[src/rtl/synth_pkg.sv]
// Shared types and constants for the synth voice oscillators.
package synth_pkg;

  // Waveform select encoding shared by every oscillator in the voice path.
  typedef enum logic [1:0] {
    SAW_UP   = 2'd0,
    SAW_DOWN = 2'd1,
    TRIANGLE = 2'd2,
    PULSE    = 2'd3
  } wave_mode_e;

  // Pulse duty threshold width; compared against the top phase bits.
  localparam int DUTY_W = 8;

endpackage

[src/rtl/wave_shaper.sv]
// Combinational phase-to-sample mapping; shared by the audio oscillator and LFO.
module wave_shaper
  import synth_pkg::*;
#(
  parameter int PHASE_W = 16,
  parameter int OUT_W   = 11
) (
  input  logic [PHASE_W-1:0] phase,
  input  logic [1:0]         mode,
  input  logic [DUTY_W-1:0]  duty,
  output logic [OUT_W-1:0]   sample
);

  logic [OUT_W-1:0]  saw_s;
  logic [OUT_W-1:0]  tri_s;
  logic [DUTY_W-1:0] top_s;
  logic              unused_phase_s;

  // The lowest phase bits only add resolution to the accumulator, not to the output.
  assign unused_phase_s = ^phase;

  assign saw_s = phase[PHASE_W-1 -: OUT_W];
  assign tri_s = phase[PHASE_W-2 -: OUT_W];
  assign top_s = phase[PHASE_W-1 -: DUTY_W];

  // Map the phase to the selected waveform; the triangle folds at the phase MSB.
  always_comb begin
    sample = {OUT_W{1'b0}};
    case (wave_mode_e'(mode))
      SAW_UP:   sample = saw_s;
      SAW_DOWN: sample = ~saw_s;
      TRIANGLE: begin
        if (phase[PHASE_W-1]) begin
          sample = ~tri_s;
        end else begin
          sample = tri_s;
        end
      end
      PULSE: begin
        if (top_s < duty) begin
          sample = {OUT_W{1'b1}};
        end else begin
          sample = {OUT_W{1'b0}};
        end
      end
      default:  sample = {OUT_W{1'b0}};
    endcase
  end

endmodule

[src/rtl/wave_oscillator.sv]
// Phase-accumulator oscillator with shadowed controls that only change at a
// waveform cycle boundary (wrap or sync), and a one-clock registered output.
// Requires PHASE_W >= OUT_W+1 and PHASE_W >= 8.
module wave_oscillator
  import synth_pkg::*;
#(
  parameter int PHASE_W = 16,
  parameter int OUT_W   = 11
) (
  input  logic               clk,
  input  logic               rst_n,
  input  logic               sample_en,
  input  logic [PHASE_W-1:0] freq_inc,
  input  logic [1:0]         mode,
  input  logic [DUTY_W-1:0]  duty,
  input  logic               sync,
  output logic [OUT_W-1:0]   out,
  output logic               out_valid,
  output logic               wrap
);

  logic [PHASE_W-1:0] phase_r;
  logic [PHASE_W-1:0] act_inc_r;
  logic [1:0]         act_mode_r;
  logic [DUTY_W-1:0]  act_duty_r;
  logic               smp_pend_r;
  logic               wrap_pend_r;

  logic [PHASE_W:0]   sum_s;
  logic [PHASE_W-1:0] phase_nxt_s;
  logic               wrap_evt_s;
  logic               load_s;
  logic [OUT_W-1:0]   shape_s;

  // Carry out of the accumulator add marks the natural end of a waveform cycle.
  assign sum_s = {1'b0, phase_r} + {1'b0, act_inc_r};

  // Next phase and cycle-boundary event; sync overrides the increment.
  always_comb begin
    phase_nxt_s = sum_s[PHASE_W-1:0];
    wrap_evt_s  = sum_s[PHASE_W];
    if (sync) begin
      phase_nxt_s = {PHASE_W{1'b0}};
      wrap_evt_s  = 1'b1;
    end else begin
      phase_nxt_s = sum_s[PHASE_W-1:0];
      wrap_evt_s  = sum_s[PHASE_W];
    end
    // A zero increment means idle/start-up, so new controls apply at once.
    load_s = wrap_evt_s | (act_inc_r == {PHASE_W{1'b0}});
  end

  // Advance the phase and reload the shadow controls at a cycle boundary.
  always_ff @(posedge clk or negedge rst_n) begin
    if (!rst_n) begin
      phase_r    <= {PHASE_W{1'b0}};
      act_inc_r  <= {PHASE_W{1'b0}};
      act_mode_r <= 2'd0;
      act_duty_r <= {DUTY_W{1'b0}};
    end else if (sample_en) begin
      phase_r <= phase_nxt_s;
      if (load_s) begin
        act_inc_r  <= freq_inc;
        act_mode_r <= mode;
        act_duty_r <= duty;
      end
    end
  end

  // Remember that a sample step happened so the output stage follows one clock later.
  always_ff @(posedge clk or negedge rst_n) begin
    if (!rst_n) begin
      smp_pend_r  <= 1'b0;
      wrap_pend_r <= 1'b0;
    end else begin
      smp_pend_r  <= sample_en;
      wrap_pend_r <= sample_en & wrap_evt_s;
    end
  end

  wave_shaper #(
    .PHASE_W (PHASE_W),
    .OUT_W   (OUT_W)
  ) u_shaper (
    .phase  (phase_r),
    .mode   (act_mode_r),
    .duty   (act_duty_r),
    .sample (shape_s)
  );

  // Register the shaped sample with its strobes; out holds between sample ticks.
  always_ff @(posedge clk or negedge rst_n) begin
    if (!rst_n) begin
      out       <= {OUT_W{1'b0}};
      out_valid <= 1'b0;
      wrap      <= 1'b0;
    end else if (smp_pend_r) begin
      out       <= shape_s;
      out_valid <= 1'b1;
      wrap      <= wrap_pend_r;
    end else begin
      out_valid <= 1'b0;
      wrap      <= 1'b0;
    end
  end

endmodule

[config.mk]
export PLATFORM = asap7
export DESIGN_NAME = wave_oscillator
export DESIGN_NICKNAME = d
export VERILOG_FILES = /design/src/rtl/synth_pkg.sv /design/src/rtl/wave_shaper.sv /design/src/rtl/wave_oscillator.sv
export SDC_FILE = /design/constraint.sdc
export NUM_CORES = 1
export LEC_CHECK = 0
export ABC_AREA = 1
export BUFFER_PORTS_ARGS = -buffer_cell BUFx2_ASAP7_75t_R
export CORE_ASPECT_RATIO = 0.7
export CORE_MARGIN = 1
export CORE_UTILIZATION = 55
export CORNER = BC
export CTS_BUF_LIST = BUFx4_ASAP7_75t_R BUFx8_ASAP7_75t_R BUFx16f_ASAP7_75t_R
export DETAILED_ROUTE_END_ITERATION = 6
export MAX_ROUTING_LAYER = M5
export PLACE_DENSITY = 0.78
export SYNTH_ARGS = -nofsm -noshare
export SYNTH_HDL_FRONTEND = slang
export SYNTH_SLANG_ARGS = --single-unit
[constraint.sdc]
# times in ps, capacitances in fF
create_clock -name clk -period 780 [get_ports clk]
set_clock_uncertainty 5 [all_clocks]
set_input_delay 156 -clock clk [delete_from_list [all_inputs] [get_ports clk]]
set_output_delay 156 -clock clk [all_outputs]
set_load 0.5 [all_outputs]
[asap7_excerpts/config.mk]
# From asap7/config.mk (excerpt)
# The design's config.mk overrides what is set with ?=.
export DONT_USE_CELLS          = *x1p*_ASAP7* *xp*_ASAP7*
export DONT_USE_CELLS          += SDF* ICG*
export IO_PLACER_H             ?= M4
export IO_PLACER_V             ?= M5
export MIN_ROUTING_LAYER       ?= M2
export MIN_CLK_ROUTING_LAYER   ?= M4
export MAX_ROUTING_LAYER       ?= M7
[asap7_excerpts/tech.lef]
# From asap7/lef/asap7_tech_1x_201209.lef (excerpt)
LAYER M1
  TYPE ROUTING ;
  DIRECTION VERTICAL ;
  PITCH 0.036 ;
  WIDTH 0.018 ;
END M1
LAYER M2
  TYPE ROUTING ;
  DIRECTION HORIZONTAL ;
  WIDTH 0.018 ;
  PITCH 0.045 0.036 ;
END M2
LAYER M3
  TYPE ROUTING ;
  DIRECTION VERTICAL ;
  PITCH 0.036 ;
  WIDTH 0.018 ;
END M3
LAYER M4
  TYPE ROUTING ;
  DIRECTION HORIZONTAL ;
  PITCH 0.048 ;
  WIDTH 0.024 ;
END M4
LAYER M5
  TYPE ROUTING ;
  DIRECTION VERTICAL ;
  PITCH 0.048 ;
  WIDTH 0.024 ;
END M5
LAYER M6
  TYPE ROUTING ;
  DIRECTION HORIZONTAL ;
  PITCH 0.064 ;
  WIDTH 0.032 ;
END M6
LAYER M7
  TYPE ROUTING ;
  DIRECTION VERTICAL ;
  PITCH 0.064 ;
  WIDTH 0.032 ;
  TYPE ROUTING ;
  DIRECTION VERTICAL ;
END M7
# From asap7/lef/asap7sc7p5t_28_R_1x_220121a.lef (excerpt)
SITE asap7sc7p5t
  CLASS CORE ;
  SIZE 0.054 BY 0.270 ;
END asap7sc7p5t
[asap7_excerpts/setRC.tcl]
# From asap7/setRC.tcl (excerpt)
# Resistance in kohm and capacitance in fF, per um of wire. Final timing uses extracted values instead.
set_layer_rc -layer M2 -resistance 4.62311E-02 -capacitance 1.84542E-01
set_layer_rc -layer M3 -resistance 3.63251E-02 -capacitance 1.53955E-01
set_layer_rc -layer M4 -resistance 2.03083E-02 -capacitance 1.89434E-01
set_layer_rc -layer M5 -resistance 1.93005E-02 -capacitance 1.71593E-01
set_layer_rc -layer M6 -resistance 1.18619E-02 -capacitance 1.76146E-01
set_layer_rc -layer M7 -resistance 1.25311E-02 -capacitance 1.47030E-01
set_wire_rc -signal -resistance 3.23151E-02 -capacitance 1.73323E-01
set_wire_rc -clock -resistance 5.13971E-02 -capacitance 1.44549E-01
[asap7_excerpts/cells.lib]
/* Parts of the Liberty data used for synthesis and timing (excerpt, values as in the source).
   Cells: for some kinds of gate, the type with the most instances after synthesis (run 1). It also
   covers part of the worst setup path after layout (run 1). Delay tables are given for some arcs of
   that path, cut to the rows and columns near its slews and loads. Where several tables fit an
   arc's edges, the slowest sets its delay; tables that set no delay on this path are left out. The
   other tables are samples, cut to their first index points. Units and nominal conditions, the same
   in each file, are given once. Other cells, attributes and tables are omitted. */
/* asap7/lib/NLDM/asap7sc7p5t_AO_RVT_FF_nldm_211120.lib.gz */
library (asap7sc7p5t_AO_RVT_FF_nldm_211120) {
  delay_model : table_lookup;
  capacitive_load_unit (1,ff);
  leakage_power_unit : "1pW";
  time_unit : "1ps";
  voltage_unit : "1V";
  nom_temperature : 0;
  nom_voltage : 0.77;
  operating_conditions (PVT_0P77V_0C) {
    process : 1;
    temperature : 0;
    voltage : 0.77;
  }
  lu_table_template (delay_template_7x7_x1) {
    variable_1 : input_net_transition;
    variable_2 : total_output_net_capacitance;
  }
  cell (AOI21x1_ASAP7_75t_R) {
    area : 0.11664;
    pin (Y) {
      direction : output;
      function : "(!A1 * !B) + (!A2 * !B)";
      timing () {
        related_pin : "B";
        timing_sense : negative_unate;
        timing_type : combinational;
        when : "(A1 * !A2)";
        cell_rise (delay_template_7x7_x1) {
          index_1 ("80, 160, 320");
          index_2 ("11.52, 23.04");
          values ( \
            "59.0409, 88.1461", \
            "77.5126, 113.554", \
            "102.22, 149.492" \
          );
        }
      }
    }
    pin (A1) {
      direction : input;
      capacitance : 1.23979;
    }
    pin (A2) {
      direction : input;
      capacitance : 1.08977;
    }
    pin (B) {
      direction : input;
      capacitance : 1.24162;
    }
  }
}
/* asap7/lib/NLDM/asap7sc7p5t_INVBUF_RVT_FF_nldm_220122.lib.gz */
library (asap7sc7p5t_INVBUF_RVT_FF_nldm_211120) {
  lu_table_template (delay_template_7x7_x1) {
    variable_1 : input_net_transition;
    variable_2 : total_output_net_capacitance;
  }
  cell (BUFx12_ASAP7_75t_R) {
    area : 0.23328;
    pin (Y) {
      direction : output;
      function : "A";
      timing () {
        related_pin : "A";
        timing_sense : positive_unate;
        timing_type : combinational;
        cell_rise (delay_template_7x7_x1) {
          index_1 ("40, 80, 160, 320");
          index_2 ("11.52, 23.04, 46.08");
          values ( \
            "28.1152, 31.6113, 37.7473", \
            "34.9449, 38.5609, 44.7524", \
            "43.6536, 47.5364, 53.8999", \
            "54.1016, 58.4232, 65.1891" \
          );
        }
      }
    }
    pin (A) {
      direction : input;
      capacitance : 1.33622;
    }
  }
  cell (BUFx2_ASAP7_75t_R) {
    area : 0.0729;
    pin (Y) {
      direction : output;
      function : "A";
      timing () {
        related_pin : "A";
        timing_sense : positive_unate;
        timing_type : combinational;
        cell_fall (delay_template_7x7_x1) {
          index_1 ("5, 10");
          index_2 ("5.76, 11.52");
          values ( \
            "19.421, 26.363", \
            "21.0313, 27.9712" \
          );
        }
      }
    }
    pin (A) {
      direction : input;
      capacitance : 0.577042;
    }
  }
  cell (INVx1_ASAP7_75t_R) {
    area : 0.04374;
    leakage_power () {
      value : 32.6162;
    }
    pin (Y) {
      direction : output;
      function : "!A";
    }
    pin (A) {
      direction : input;
      capacitance : 0.683716;
    }
  }
}
/* asap7/lib/NLDM/asap7sc7p5t_OA_RVT_FF_nldm_211120.lib.gz */
library (asap7sc7p5t_OA_RVT_FF_nldm_211120) {
  cell (OAI21x1_ASAP7_75t_R) {
    area : 0.11664;
    leakage_power () {
      value : 91.5746;
    }
    pin (Y) {
      direction : output;
      function : "(!A1 * !A2) + (!B)";
    }
    pin (A1) {
      direction : input;
      capacitance : 1.23921;
    }
    pin (A2) {
      direction : input;
      capacitance : 1.07892;
    }
    pin (B) {
      direction : input;
      capacitance : 1.37889;
    }
  }
}
/* asap7/lib/NLDM/asap7sc7p5t_SIMPLE_RVT_FF_nldm_211120.lib.gz */
library (asap7sc7p5t_SIMPLE_RVT_FF_nldm_250407) {
  lu_table_template (delay_template_7x7) {
    variable_1 : input_net_transition;
    variable_2 : total_output_net_capacitance;
  }
  cell (AND2x2_ASAP7_75t_R) {
    area : 0.08748;
    pin (Y) {
      direction : output;
      function : "(A * B)";
      timing () {
        related_pin : "A";
        timing_sense : positive_unate;
        timing_type : combinational;
        cell_fall (delay_template_7x7) {
          index_1 ("20, 40");
          index_2 ("1.44, 2.88");
          values ( \
            "19.8157, 22.0731", \
            "25.0816, 27.4386" \
          );
        }
      }
    }
    pin (A) {
      direction : input;
      capacitance : 0.565527;
    }
    pin (B) {
      direction : input;
      capacitance : 0.577011;
    }
  }
  cell (AND3x1_ASAP7_75t_R) {
    area : 0.08748;
    pin (Y) {
      direction : output;
      function : "(A * B * C)";
      timing () {
        related_pin : "A";
        timing_sense : positive_unate;
        timing_type : combinational;
        cell_fall (delay_template_7x7) {
          index_1 ("5, 10");
          index_2 ("0.72, 1.44");
          values ( \
            "10.2643, 12.181", \
            "11.8677, 13.7837" \
          );
        }
      }
    }
    pin (A) {
      direction : input;
      capacitance : 0.653322;
    }
    pin (B) {
      direction : input;
      capacitance : 0.612447;
    }
    pin (C) {
      direction : input;
      capacitance : 0.645417;
    }
  }
  cell (NAND2x1_ASAP7_75t_R) {
    area : 0.08748;
    cell_leakage_power : 73.0228;
    leakage_power () {
      value : 73.0228;
    }
    pin (Y) {
      direction : output;
      function : "(!A) + (!B)";
      timing () {
        related_pin : "B";
        timing_sense : negative_unate;
        timing_type : combinational;
        cell_fall (delay_template_7x7) {
          index_1 ("20, 40");
          index_2 ("0.72, 1.44");
          values ( \
            "7.52647, 9.95867", \
            "9.01385, 12.2779" \
          );
        }
      }
    }
    pin (A) {
      direction : input;
      capacitance : 1.07898;
    }
    pin (B) {
      direction : input;
      capacitance : 1.08055;
    }
  }
}
/* asap7/lib/NLDM/asap7sc7p5t_SEQ_RVT_FF_nldm_220123.lib */
library (asap7sc7p5t_SEQ_RVT_FF_nldm_220123) {
  power_lut_template (passive_power_template_7x1) {
    variable_1 : input_transition_time;
  }
  cell (DFFASRHQNx1_ASAP7_75t_R) {
    area : 0.37908;
    leakage_power () {
      value : 190.671;
    }
    pin (QN) {
      direction : output;
      function : "IQN";
    }
    pin (CLK) {
      direction : input;
      capacitance : 0.503152;
      internal_power () {
        when : "(!D * !RESETN * !SETN * !QN)";
        rise_power (passive_power_template_7x1) {
          index_1 ("5, 10");
          values ( \
            "0.3345, 0.32966" \
          );
        }
      }
    }
    pin (D) {
      direction : input;
      capacitance : 0.623429;
    }
    pin (RESETN) {
      direction : input;
      capacitance : 0.802909;
    }
    pin (SETN) {
      direction : input;
      capacitance : 1.16446;
    }
    ff (IQN,IQNN) {
      clear : "!SETN";
      clocked_on : "CLK";
      next_state : "!D";
      preset : "!RESETN";
    }
  }
}
[Use of the excerpt's cells after synthesis (run 1)]
Cells by type
  NAND2x1: number 87, area 7.611 um^2
  INVx1: number 79, area 3.455 um^2
  OAI21x1: number 66, area 7.698 um^2
  DFFASRHQNx1: number 57, area 21.608 um^2
  AOI21x1: number 33, area 3.849 um^2
  AND2x2: number 24, area 2.100 um^2
  AND3x1: number 11, area 0.962 um^2
  BUFx2: number 11, area 0.802 um^2
  other types (24): number 159, area 18.794 um^2
  all cells: number 527, area 66.878 um^2

[Worst setup path after layout (run 1), arc by arc]
With extracted wires. A load is pins plus wire; the timer also models wire resistance, so a delay can differ from the table's value at that load.
Start of the path
  path type: input port to flip-flop
  arrival at the input port: 156.0 ps
Arc by arc
  BUFx2: arc A to Y, edge in and out fall to fall, wire delay to the input 0.0 ps, slew at the input 0.2 ps, fanout 7, load 8.38 fF, arc delay 20.1 ps
  AND2x2: arc A to Y, edge in and out fall to fall, wire delay to the input 2.2 ps, slew at the input 26.4 ps, fanout 1, load 0.67 fF, arc delay 20.3 ps
  AND3x1: arc A to Y, edge in and out fall to fall, wire delay to the input 0.0 ps, slew at the input 6.4 ps, fanout 1, load 0.64 fF, arc delay 10.5 ps
  AND2x2: arc B to Y, edge in and out fall to fall, wire delay to the input 0.0 ps, slew at the input 6.6 ps, fanout 25, load 33.52 fF, arc delay 45.3 ps
  AOI21x1: arc B to Y, edge in and out fall to rise, wire delay to the input 1.3 ps, slew at the input 97.9 ps, fanout 13, load 17.23 fF, arc delay 77.6 ps
  BUFx12: arc A to Y, edge in and out rise to rise, wire delay to the input 1.1 ps, slew at the input 120.0 ps, fanout 14, load 18.05 fF, arc delay 40.3 ps
  NAND2x1: arc B to Y, edge in and out rise to fall, wire delay to the input 3.8 ps, slew at the input 23.4 ps, fanout 1, load 1.23 fF, arc delay 9.5 ps
  NAND2x1: arc B to Y, edge in and out fall to rise, wire delay to the input 0.2 ps, slew at the input 12.4 ps, fanout 1, load 0.73 fF, arc delay 8.3 ps
At the end point
  arrival: 396.7 ps
  data required time: 806.8 ps
  slack: 410.2 ps

==> results_dict.tcl, run 1 <==
set metrics [dict create \
    status "finished clean" \
    criticalPathCategory "input port to register" \
    syn_area_um2 66.9 \
    fp-row-count 33 \
    power_frac_clock 0.091 \
    m2Wirelength_um 526 \
    fmax_ghz 2.70 \
    totalWireLength_mm 1.23 \
    ir_drop_uv 2740 \
    p_seq_frac 0.294 \
    yosysSeqAreaShare 0.323 \
    reg2reg_depth 9 \
    worstPathMaxFanout 25 \
    cts_tree "done" \
    dr_wl_m3_um 555 \
    postCtsSetupRepairBufs 0 \
    synth_area_leaders "DFFASRHQNx1, OAI21x1, NAND2x1" \
    timing.rr.start "phase_r[15]$_DFFE_PN0P_" \
    tightest_slew_ps 209 \
    max_cap_viol_count 0 \
    die_y_um 11.2 \
    maxSlewHeadroom 0.347 \
    area_delta_synth_final_pct 9.94 \
    dpl.hpwl_um 982 \
    vias_per_cell 6.66 \
    worstHoldEndpoint "wrap$_DFF_PN0_" \
    synthCells 527 \
    yosys.area.top_type "DFFASRHQNx1" \
    cts_sinks 57 \
    yosysTopAreaCellShare 0.323 \
    switching_share 0.474 \
    power_mw 0.920 \
    ant_nets 0 \
    setup_viol 0 \
    hold_path_class "register to register" \
    layout_commonest_cell "NAND2x1" \
    die_w_um 15.2 \
    layout_min_cycle_time_ps 370 \
    grt-ovfl-total 0 \
    dieArea_um2 170 \
    pre_cts_slack_ps 360 \
    arrival_ps 397 \
    port-buffer-count 42 \
    r2r_end "act_duty_r[6]$_DFFE_PN0P_" \
    cp-end-kind "register" \
    fin_ws_ps 410 \
    worstHoldStart "wrap_pend_r$_DFF_PN0_" \
    diodes 0 \
    yosysWarnings 1 \
    grt_max_degree 58 \
    insertion_delay_ps 47 \
    p_comb_frac 0.615 \
    nNetsFinal 640 \
    drv_slew 0 \
    grt_usage 0.124 \
    tns_ps 0 \
    root_buffer "BUFx4" \
    cts_resized 0 \
    final_cells 680 \
    r2r_slack_ps 446 \
    cts_made_buffers 9 \
    io_pins 43 \
    hold_path_depth 1 \
    wl_m4_um 129 \
    placedCellCount 664 \
    initial_utilization 0.572 \
    rsz0062_at_grt "no" \
    drcViolationCount 0 \
    ys_ff_latch 57 \
    drive_above_1_share 0.223 \
    crit_required_ps 807 \
    gp_congestion 0.626 \
    core_area_um2 117 \
    start_kind "input port" \
    switchingPower_mw 0.436 \
    hold_buffers 0 \
    firstDrtPassIters 6 \
    vias 4527 \
    clockBufferDepth 2 \
    first_global_vias 4232 \
    crit_start "sample_en" \
    avgSynthCellArea_um2 0.127 \
    grt_pass1_wl_mm 2.05 \
    path_clk_slew_ps 16 \
    synth.distinct_cells 32 \
    power.leakage_nw 38.9 \
    wl_per_cell_um 1.81 \
    hold_viol 0 \
    power_density_nw_per_um2 12500 \
    utilization 0.629 \
    cts_max_level 3 \
    drt-initial-drc-count 98 \
    post-route-period-util 0.474 \
    final_cell_mix "NAND2x1, INVx1, OAI21x1, DFFASRHQNx1, TIEHIx1" \
    p_int_mw 0.483 \
]
[state kept, by name, summed over array words and instances, names as in the netlist]
signal,count
smp_pend_r,1
act_mode_r,2
wrap_pend_r,1
phase_r,16
out_valid,1
wrap,1
act_duty_r,8
act_inc_r,16
out,11
[worst max path at each step]
stage	slack, ps	endpoint	cells after the start
after floorplan	452	act_duty_r[0]$_DFFE_PN0P_	9
after global placement	352	act_duty_r[5]$_DFFE_PN0P_	7
after detailed placement	360	act_duty_r[6]$_DFFE_PN0P_	8
after CTS	408	act_duty_r[6]$_DFFE_PN0P_	8
after global routing	401	act_duty_r[6]$_DFFE_PN0P_	8
final	410	act_duty_r[6]$_DFFE_PN0P_	8
[metrics by stage]
stage	cell area [um^2]	hold slack, ps
floorplan	69.3	30.7
global placement	71.5	30.8
detailed placement	72.0	31.2
CTS	73.5	29.2
global route	73.5	32.1
finish	73.5	29.5
[critical path: stages]
cell and delay (ps):
BUFx2 20, AND2x2 20, AND3x1 10, AND2x2 45, AOI21x1 78, BUFx12 40
NAND2x1 10, NAND2x1 8
[cell families (layout without fill, tap and decap cells)]
logic type / Yosys count / after routing / share of synthesized area
AOI/OAI and AO/OA: 133 / 133 / 0.235
other: 1 / 57 / 0.000654
DFF: 57 / 57 / 0.323
and+or+nand+nor: 186 / 186 / 0.252
buffers and inverters: 112 / 143 / 0.0977
adders and majority gates: 2 / 2 / 0.00501
xor gates and xnor gates: 36 / 36 / 0.0865
[metal layers]
metal | vias up | global-route usage | part of all wire
M4 | 36 | 0.0283 | 0.10
M2 | 2478 | 0.246 | 0.43
M6 | 0 | - | 0
M1 | 1762 | - | -
M3 | 251 | 0.173 | 0.45
M5 | 0 | 0.0202 | 0.019
M7 | - | - | 0
[cell type report]
type                            instances  area [um^2]
Fill cell                             644         43.4
Multi-Input combinational cell        357         38.7
Sequential cell                        57         21.6
Inverter                               83         3.69
Timing Repair Buffer                   44         3.56
Tie cell                               57         2.49
Tap cell                               66         1.92
Clock buffer                           11         1.20
Clock inverter                          5        0.365
[cell usage after synthesis]
library cell / count
NOR2x1: 52
INVx1: 79
BUFx2: 11
NAND2x1: 87
OR2x2: 1
AOI22x1: 2
BUFx3: 8
AND2x2: 24
AOI21x1: 33
XNOR2x1: 1
DFFASRHQNx1: 57
NAND3x1: 4
AO22x1: 4
AO32x1: 3
MAJx2: 1
XOR2x2: 23
AND4x1: 2
BUFx4f: 4
BUFx6f: 6
OAI21x1: 66
INVx2: 4
XNOR2x2: 12
AND3x1: 11
NAND2x2: 4
NOR2x2: 1
TIEHIx1: 1
AO221x1: 8
OA21x2: 4
FAx1: 1
AO21x1: 7
OAI22x1: 3
OA211x2: 3
[power groups by stage]
| stage | combinational [mW] | clock, mW | sequential (mW) |
|---|---|---|---|
| final | 0.565 | 0.0836 | 0.271 |
| after global routing | 0.592 | 0.0885 | 0.276 |
| after CTS | 0.565 | 0.0849 | 0.270 |
| after detailed placement | 0.564 | 0 | 0.273 |
| after global placement | 0.553 | 0 | 0.272 |
| after floorplan | 0.563 | 0 | 0.227 |
(Power assumes the default switching activity.)
==> run 2, diff against run 1 <==
==> constraint.sdc (replaced) <==
# times in ps, capacitances in fF
create_clock -name clk -period 343 [get_ports clk]
set_clock_uncertainty 5 [all_clocks]
set_input_delay 68.6 -clock clk [delete_from_list [all_inputs] [get_ports clk]]
set_output_delay 68.6 -clock clk [all_outputs]
set_load 0.5 [all_outputs]
==> results_dict.tcl, run 2 (synthesis results as in run 1) <==
set metrics [dict create \
    max_cap_viol_count 0 \
    n_fill_cell 663 \
    maxSlewHeadroom 0.383 \
    initial_utilization 0.572 \
    hold_path_class "input port to register" \
    holdWs_ps 23.4 \
    utilization 0.631 \
    fmax_ghz 3.63 \
    rsz0062_at_grt "no" \
    final_cells 687 \
    grt_max_degree 58 \
    max_stage_delay_ps 56 \
    firstDrtPassIters 4 \
    largestRegisters "act_inc_r: 16 flops, phase_r: 16 flops, out: 11 flops" \
    setup_viol 0 \
    ir_drop_uv 5460 \
    post-route-period-util 0.803 \
    cts_resized 0 \
    tightest_slew_ps 197 \
    worstHoldStart "freq_inc[5]" \
    crit_family "buffers and inverters" \
    postCtsSetupRepairBufs 0 \
    crit_start "act_inc_r[1]$_DFFE_PN0P_" \
    worstPathMaxFanout 20 \
    status "finished clean" \
    drive_above_1_share 0.232 \
    dpl.hpwl_um 977 \
    hold_buffers 0 \
    vias 4524 \
    core_area_um2 117 \
    hold_viol 0 \
    wl_per_cell_um 1.77 \
    diodes 0 \
    cts_sinks 57 \
    grt_usage 0.123 \
    final_area_um2 73.8 \
    arrival_ps 304 \
    first_global_vias 4278 \
    cts_made_buffers 9 \
    pre_cts_slack_ps 72.6 \
    criticalPathCategory "register to register" \
    critical_path_buf_inv_count 3 \
    clockBufferDepth 2 \
    root_buffer "BUFx4" \
    tns_ps 0 \
    cts_max_level 3 \
    crit_required_ps 372 \
    nNetsFinal 647 \
    grt_pass1_wl_mm 2.07 \
    area_delta_synth_final_pct 10.4 \
    drcViolationCount 0 \
    crit_slowest_cell "DFFASRHQNx1" \
    die_w_um 15.2 \
    path_clk_slew_ps 18 \
    fp-row-count 33 \
    fin_ws_ps 67.7 \
    cp-end-kind "register" \
    path_cells "INVx1 -> FAx1 -> INVx1 -> NAND2x1 -> AOI21x1 -> AOI21x1 -> OAI21x1 -> AOI21x1 -> BUFx3 -> NAND2x1 -> NAND2x1" \
    vias_per_cell 6.59 \
    layout_commonest_cell "NAND2x1" \
    cts_tree "done" \
    drt-initial-drc-count 80 \
    ant_nets 0 \
    dieArea_um2 170 \
    start_kind "register" \
    grt-ovfl-total 0 \
    timing.rr.start "act_inc_r[1]$_DFFE_PN0P_" \
    final_cell_mix "NAND2x1, INVx1, OAI21x1, DFFASRHQNx1, TIEHIx1" \
    placed_cell_area_um2 72.3 \
    power_mw 2.08 \
    gp_congestion 0.643 \
    power.leakage_nw 39.0 \
    layout_min_cycle_time_ps 275 \
    insertion_delay_ps 48 \
    io_pins 43 \
    totalWireLength_mm 1.22 \
    placedCellCount 671 \
    power_density_nw_per_um2 28200 \
    die_y_um 11.2 \
    port-buffer-count 42 \
    drv_slew 0 \
]
## run 2: final cells by class
cell class	count	area (um^2)	area share
Timing Repair Buffer	51	3.85	0.0522
Tie cell	57	2.49	0.0338
Clock buffer	10	1.02	0.0138
Sequential cell	57	21.6	0.293
Multi-Input combinational cell	357	38.7	0.524
Clock inverter	6	0.525	0.00711
Inverter	83	3.69	0.0500
Tap cell	66	1.92	0.0261
## run 2: power by group
group	switching [mW]	total, mW	internal [mW]
registers	0.195	0.602	0.407
logic	0.698	1.29	0.597
clock network	0.108	0.188	0.0804
total	1.00	2.08	1.08
## run 2: final timing paths
path                                              to  slack, ps  cells after the start
min                         act_inc_r[5]$_DFFE_PN0P_         23                      3
min reg2reg                           wrap$_DFF_PN0_         31                      1
max                        act_inc_r[15]$_DFFE_PN0P_         68                     11
max reg2reg                act_inc_r[15]$_DFFE_PN0P_         68                     11
max in group asynchronous         out[6]$_DFFE_PN0P_        241                      1
min in group asynchronous   act_inc_r[4]$_DFFE_PN0P_         50                      1
## run 2: worst reg2reg max path, delay by kind of cell, from the launching register on
| family | cells | stage delay, ps |
|---|---|---|
| buffers and inverters | 3 | 71 |
| AO/OA/AOI/OAI | 4 | 58 |
| flip-flops | 1 | 56 |
| AND/OR/NAND/NOR | 3 | 43 |
| adder cells (fa/ha/maj) | 1 | 30 |
## run 2: layer usage
metal | up-vias | track usage | wire [um] | part of all wire
M5 | 0 | 0.0174 | 23 | 0.019
M4 | 29 | 0.0270 | 105 | 0.086
M2 | 2490 | 0.248 | 537 | 0.44
M1 | 1776 | - | - | -
M7 | - | - | 0 | 0
M3 | 229 | 0.172 | 550 | 0.45
M6 | 0 | - | 0 | 0
==> run 3, diff against run 2 <==
--- a/config.mk
+++ b/config.mk
@@ -14,7 +14,7 @@
 export CTS_BUF_LIST = BUFx4_ASAP7_75t_R BUFx8_ASAP7_75t_R BUFx16f_ASAP7_75t_R
 export DETAILED_ROUTE_END_ITERATION = 6
 export MAX_ROUTING_LAYER = M5
-export PLACE_DENSITY = 0.78
+export PLACE_DENSITY = 0.81
 export SYNTH_ARGS = -nofsm -noshare
 export SYNTH_HDL_FRONTEND = slang
 export SYNTH_SLANG_ARGS = --single-unit
==> constraint.sdc (replaced) <==
# times in ps, capacitances in fF
create_clock -name clk -period 220 [get_ports clk]
set_clock_uncertainty 5 [all_clocks]
set_input_delay 44 -clock clk [delete_from_list [all_inputs] [get_ports clk]]
set_output_delay 44 -clock clk [all_outputs]
set_load 0.5 [all_outputs]
==> results_dict.tcl, run 3 (synthesis results as in run 1) <==
set metrics [dict create \
    maxSlewHeadroom 0.777 \
    grt_pass1_wl_mm 2.26 \
    gp_congestion 0.659 \
    ant_nets 0 \
    drcViolationCount 0 \
    die_y_um 11.2 \
    cp-end-kind "register" \
    final_cells 791 \
    vias 5111 \
    hold_path_class "input port to register" \
    max_cap_viol_count 0 \
    cts_max_level 3 \
    path_clk_slew_ps 16 \
    cts_made_buffers 9 \
    pre_cts_slack_ps -11.3 \
    grt_max_degree 38 \
    violations "setup timing" \
    initial_utilization 0.572 \
    io_pins 43 \
    power_density_nw_per_um2 45600 \
    drt-initial-drc-count 88 \
    start_kind "register" \
    worstPathMaxFanout 6 \
    die_w_um 15.2 \
    drv_slew 0 \
    area_delta_synth_final_pct 25.6 \
    holdWs_ps 0.586 \
    grt-ovfl-total 0 \
    status "complete, but fails checks" \
    grt_usage 0.138 \
    diodes 0 \
    clockBufferDepth 2 \
    fmax_ghz 4.28 \
    dpl.hpwl_mm 1.12 \
    ir_drop_uv 11100 \
    power_mw 3.83 \
    wl_per_cell_um 1.78 \
    dieArea_um2 170 \
    port-buffer-count 42 \
    vias_per_cell 6.46 \
    setup_viol 27 \
    layout_min_cycle_time_ps 234 \
    fin_ws_ps -13.8 \
    tightest_slew_ps 71.5 \
    root_buffer "BUFx4" \
    first_global_vias 4705 \
    hold_viol 0 \
    cts_tree "done" \
    r2r_slack_ps -14 \
    totalWireLength_mm 1.41 \
    post-route-period-util 1.06 \
    final_cell_mix "BUFx3, NAND2x1, INVx1, OAI21x1" \
    rsz0062_at_grt "yes" \
    drive_above_1_share 0.361 \
    firstDrtPassIters 3 \
    fp-row-count 33 \
    layout_commonest_cell "BUFx3" \
    power.leakage_nw 49.5 \
    cts_sinks 57 \
    placedCellCount 751 \
    arrival_ps 261 \
    criticalPathCategory "register to register" \
    largestRegisters "act_inc_r: 16 flops, phase_r: 16 flops, out: 11 flops" \
    insertion_delay_ps 47 \
    nNetsFinal 751 \
    crit_required_ps 247 \
    core_area_um2 117 \
]
-- run 3: cell types whose count changed in the layout (fill, tap and decap cells not counted), sizes merged --
cell  previous run  this run
INV             89        88
BUF             61       166
-- run 3: final timing paths --
path / from / endpoint / depth (start not counted)
setup reg to reg: act_inc_r[6]$_DFFE_PN0P_ / act_inc_r[2]$_DFFE_PN0P_ / 10
min in group asynchronous: rst_n / act_inc_r[3]$_DFFE_PN0P_ / 2
setup / recovery: act_inc_r[6]$_DFFE_PN0P_ / act_inc_r[2]$_DFFE_PN0P_ / 10
hold / removal: duty[0] / act_duty_r[0]$_DFFE_PN0P_ / 3
hold reg to reg: wrap_pend_r$_DFF_PN0_ / wrap$_DFF_PN0_ / 1
max in group asynchronous: rst_n / out[7]$_DFFE_PN0P_ / 3
-- run 3: area by class of cell --
type	instances	area [um^2]
multi-input cells	357	39.3
fillers	577	33.0
flip-flops and latches	57	21.6
repair buffers	155	13.4
inverters	83	3.73
tie cells	57	2.49
well taps	66	1.92
clock buffers	11	1.12
clock inverters	5	0.379
-- run 3: metal layers --
layer	GRT usage	up-vias	wire length (um)
M2	0.266	2767	547
M6	-	0	0
M1	-	1984	-
M5	0.0194	0	24
M4	0.0260	32	167
M7	-	-	0
M3	0.205	328	666
-- run 3: per-stage QoR --
stage	TNS, ps	instance area (um^2)	util
6_report	-294	84.0	0.718
4_1_cts	-264	82.6	0.707
2_1_floorplan	-864	69.5	-
3_3_place_gp	-71.4	79.9	0.684
3_5_place_dp	-166	79.9	0.684
5_1_grt	-496	84.0	0.718
-- run 3: critical path, cell delays in order, from the launching register on --
cell and delay [ps]:
DFFASRHQNx1 58, XNOR2x2 32, NOR2x1 11, NAND2x1 17, INVx2 7, AOI21x1 12
OAI21x1 11, AOI21x1 20, BUFx3 24, NAND2x1 9, NAND2x1 8
-- run 3: repair_timing --
action | CTS | global route
hold buffers | 7 | 8
pin swaps | 9 | 23
setup endpoints to repair | 27 | 34
cloned | 1 | 0
hold endpoints to repair | 7 | 9
gates resized for setup | 8 | 8
setup buffers | 3 | 6
-- run 3: power breakdown --
group | leakage [nW] | switching, mW | internal [mW]
Combinational | 41.9 | 1.37 | 1.35
Clock | 1.10 | 0.157 | 0.130
Sequential | 6.46 | 0.183 | 0.634
